File: src/rtl/seq_mult_pkg.sv
// seq_mult_pkg: FSM state encoding and default operand width for seq_mult
package seq_mult_pkg;
  typedef enum logic [1:0] {IDLE, RUN, DONE} state_t;
  localparam int SEQ_MULT_DEFAULT_WIDTH = 8;
endpackage

File: src/rtl/seq_mult_ctrl.sv
// seq_mult_ctrl: IDLE/RUN/DONE sequencer and RUN-cycle bit counter for seq_mult
module seq_mult_ctrl
  import seq_mult_pkg::*;
#(
  parameter int WIDTH = SEQ_MULT_DEFAULT_WIDTH
) (
  input  logic CLK,
  input  logic RST,
  input  logic start,
  output logic load,
  output logic step,
  output logic last,
  output logic finish,
  output logic busy
);
  localparam int CW = $clog2(WIDTH + 1);
  state_t st, nxt;
  logic [CW-1:0] cnt;
  assign load   = (st == IDLE) && start;
  assign step   = (st == RUN);
  assign last   = step && (cnt == CW'(WIDTH - 1));
  assign finish = (st == DONE);
  assign busy   = (st != IDLE);
  // State register; a low RST returns to IDLE and drops any request seen with it
  always_ff @(posedge CLK)
    st <= !RST ? IDLE : nxt;
  // Next state: start is only honoured in IDLE, RUN always spans WIDTH cycles
  always_comb begin
    nxt = st;
    nxt = (st == IDLE) ? (start ? RUN : IDLE) : (st == RUN) ? (last ? DONE : RUN) : IDLE;
  end
  // Bit counter: cleared on accept, advances once per RUN cycle
  always_ff @(posedge CLK)
    if (!RST || load) cnt <= '0;
    else if (step) cnt <= cnt + CW'(1);
endmodule

File: src/rtl/seq_mult.sv
// seq_mult: shift-and-add multiplier, WIDTH+1 cycle latency; SEQ_MULT_SIGNED_EN selects two's-complement operands
module seq_mult
  import seq_mult_pkg::*;
#(
  parameter int WIDTH = SEQ_MULT_DEFAULT_WIDTH
) (
  input  logic               CLK,
  input  logic               RST,
  input  logic               start,
  input  logic [WIDTH-1:0]   A,
  input  logic [WIDTH-1:0]   B,
  output logic               busy,
  output logic               done,
  output logic [2*WIDTH-1:0] product
);
`ifdef SEQ_MULT_SIGNED_EN
  localparam bit SGN = 1'b1;
`else
  localparam bit SGN = 1'b0;
`endif
  logic load, step, last, finish, sub;
  logic [2*WIDTH-1:0] mcand, acc;
  logic [WIDTH-1:0] mplier;
  seq_mult_ctrl #(.WIDTH(WIDTH)) u_ctrl (
    .CLK(CLK), .RST(RST), .start(start),
    .load(load), .step(step), .last(last), .finish(finish), .busy(busy)
  );
  // Top multiplier bit carries negative weight in the signed build
  assign sub = SGN && last;
  // Operand capture and one partial product per RUN cycle, LSB of the multiplier first
  always_ff @(posedge CLK)
    if (!RST) begin
      mcand  <= '0;
      mplier <= '0;
      acc    <= '0;
    end else if (load) begin
      mcand  <= {{WIDTH{SGN && A[WIDTH-1]}}, A};
      mplier <= B;
      acc    <= '0;
    end else if (step) begin
      acc    <= mplier[0] ? (sub ? acc - mcand : acc + mcand) : acc;
      mcand  <= mcand << 1;
      mplier <= mplier >> 1;
    end
  // Result register and one-cycle done pulse on leaving DONE
  always_ff @(posedge CLK)
    if (!RST) begin
      product <= '0;
      done    <= 1'b0;
    end else begin
      product <= finish ? acc : product;
      done    <= finish;
    end
endmodule
File: config.mk
export PLATFORM = asap7
export DESIGN_NAME = seq_mult
export DESIGN_NICKNAME = d
export VERILOG_FILES = /design/src/rtl/seq_mult_pkg.sv /design/src/rtl/seq_mult_ctrl.sv /design/src/rtl/seq_mult.sv
export SDC_FILE = /design/constraint.sdc
export NUM_CORES = 1
export LEC_CHECK = 0
export ABC_AREA = 0
export CORE_ASPECT_RATIO = 0.6
export CORE_MARGIN = 3
export CORE_UTILIZATION = 55
export CORNER = TC
export CTS_BUF_LIST = BUFx16f_ASAP7_75t_R
export CTS_CLUSTER_SIZE = 28
export DETAILED_ROUTE_END_ITERATION = 16
export DONT_BUFFER_PORTS = 1
export GPL_TIMING_DRIVEN = 0
export PLACE_DENSITY_LB_ADDON = 0.05
export SLEW_MARGIN = 40
export SYNTH_ARGS = -nofsm -noshare
export SYNTH_HDL_FRONTEND = slang
export SYNTH_HIERARCHICAL = 1
export SYNTH_MINIMUM_KEEP_SIZE = 0
export SYNTH_SLANG_ARGS = --single-unit
File: constraint.sdc
# times in ps, capacitances in fF
create_clock -name CLK -period 610 [get_ports CLK]
set_input_delay 183 -clock CLK [delete_from_list [all_inputs] [get_ports CLK]]
set_output_delay 183 -clock CLK [all_outputs]
set_load 1 [all_outputs]
==> impl_metrics.tcl <==
set metrics [dict create \
    ant_nets 0 \
    drt_iter0_drc 105 \
    drc 0 \
    insertion_delay_ps 48 \
    timing_worst_setup_path_type "input port to flip-flop" \
    fin_crit_sh 0.630 \
    cts.repair.resized 0 \
    grt.overflow.total 0 \
    crit_path_start_kind "input port" \
    reg2reg_slack_ps 258 \
    drive_gt1_frac 0.417 \
    grt_pass1_vias 3548 \
    cp.required_ps 648 \
    whs_path_depth 1 \
    io_pins 37 \
    postCtsSetupBuffers 0 \
    crit_family "simple AND/OR/NAND/NOR gates" \
    initial_core_util 0.572 \
    wl_per_cell_um 2.21 \
    cts_root_buf "BUFx16f" \
    antenna_cells 0 \
    cap_violations 0 \
    skew_ps 4.42 \
    finalWirelength_um 1160 \
    tightest_slew_ps 64.6 \
    p_per_area_mw_per_mm2 5400 \
    cp_max_fo 10 \
    dp_hpwl_um 892 \
    critical_path.cell_chain "AND3x4 -> BUFx2 -> INVx1 -> AND2x2 -> AND3x1 -> OA211x2 -> OR4x1" \
    place_congestion 0.553 \
    cts_sinks 63 \
    setup_viol 0 \
    die_h_um 13.8 \
    peakVddDrop_mv 1.61 \
    synth.avg_cell_area_um2 0.125 \
    path_clk_slew_ps 10 \
    finish.utilization 0.622 \
    r2r_start "acc[1]" \
    syn_nets 472 \
    cp_data_arrival_time_ps 422 \
    holdBufCountCts 0 \
    r2r_end "acc[14]" \
    htreeDepth 3 \
    drt-pass1-iter-count 4 \
    port_buffers 0 \
    ff_latch_area_um2 18.4 \
    rows 28 \
    synth_warnings 33 \
    period_needed_ps 384 \
    hp-start "u_ctrl/cnt[3]" \
    viasPerCell 7.58 \
    crit_path_start "start" \
    die_x_um 19.1 \
    core-area_um2 98.4 \
    hold_path_class "flip-flop to flip-flop" \
    path_buf_inv 2 \
    grt_pass1_wl_um 1810 \
    vias 3974 \
    grt_max_degree 11 \
    multiInputGateArea_um2 32.7 \
    syn_inst 452 \
    worstHoldEndpoint "u_ctrl/st[1]" \
    maxSlewHeadroom 0.798 \
    status "finished, final reports clean" \
    syn2layout_area_growth_pct 8.73 \
    finalSetupTns_ps 0 \
    dieArea_um2 264 \
    p_leak_nw 60.4 \
    tritoncts "done" \
    nFillCells 540 \
    cpPeakStageDelay_ps 45 \
    rsz0062_at_grt "no" \
    finalNetCount 483 \
    max_clock_freq_mhz 2600 \
    cts-buffers-inserted 9 \
    hold_viol_final 0 \
    grt.total_usage 0.0531 \
    worstSetupEndpointType "flip-flop" \
    reg2regPathDepth 9 \
    clk_path_buf_depth 2 \
    cp_slowest_cell "AND2x2" \
    syn_area_um2 56.3 \
    slew_viol_final 0 \
]
## metrics by stage
stage          total power, mW  setup WS, ps  area [um2]  instances  hold slack (ps)
6_report                 0.331           226        61.2        524             57.1
5_1_grt                  0.339           222        61.2        524             59.2
4_1_cts                  0.332           233        61.2        524             57.4
3_5_place_dp             0.174           186        57.9        508             59.7
3_3_place_gp             0.174           188        57.9        508             58.0
2_1_floorplan            0.169           211        56.3        452             56.7
## cell type report
type | count | area share
multi-input cells | 302 | 0.534
flip-flops and latches | 63 | 0.300
plain buffers | 37 | 0.0495
clock buffers | 9 | 0.0472
inverters | 50 | 0.0362
well taps | 56 | 0.0267
clock inverters | 7 | 0.00643
## placed cells by master, fill, tap and decap left out, drive strengths merged
cell type / count
AO21: 24
OA222: 1
MAJ: 11
OA31: 1
DFFHQN: 63
NOR3: 2
INV: 57
OA211: 49
OAI22: 1
AO31: 3
OA21: 8
NAND2: 52
XOR2: 11
XNOR2: 12
AND4: 5
OR2: 8
OR3: 18
AND2: 34
AO211: 2
BUF: 46
OR4: 6
AO221: 1
OAI21: 12
NOR2: 8
AOI221: 1
AND3: 25
AOI211: 3
AOI21: 3
FA: 1
## report_power, final
part | switching (mW) | leakage (nW) | total, mW | internal [mW]
clock network | 0.0556 | 4.94 | 0.159 | 0.103
logic | 0.0199 | 41.5 | 0.0388 | 0.0189
registers | 0.00385 | 13.9 | 0.133 | 0.129
total | 0.0793 | 60.4 | 0.331 | 0.251
## registers in the layout (all words and copies together), names as in the netlist
| signal | flops |
|---|---|
| u_ctrl/cnt | 4 |
| done | 1 |
| u_ctrl/st | 2 |
| mplier | 8 |
| mcand | 16 |
| product | 16 |
| acc | 16 |
## metal layers
| layer | share of wire | track usage | routed length (um) | up-vias |
|---|---|---|---|---|
| M5 | 0.026 | 0.0145 | 30 | 0 |
| M7 | 0 | 0 | 0 | - |
| M3 | 0.43 | 0.0916 | 502 | 264 |
| M2 | 0.42 | 0.126 | 485 | 2126 |
| M4 | 0.12 | 0.0267 | 141 | 44 |
| M6 | 0 | 0 | 0 | 0 |
| M1 | - | - | - | 1540 |
## worst max path at each step
| stage | cells past startpoint | slack (ps) | endpoint |
|---|---|---|---|
| global placement | 8 | 188 | acc[13] |
| detailed placement | 8 | 186 | acc[13] |
| global route | 8 | 222 | acc[13] |
| CTS | 7 | 233 | acc[12] |
| floorplan | 7 | 211 | acc[12] |
| finish | 7 | 226 | acc[12] |
Power figures use the tool's default switching activity.
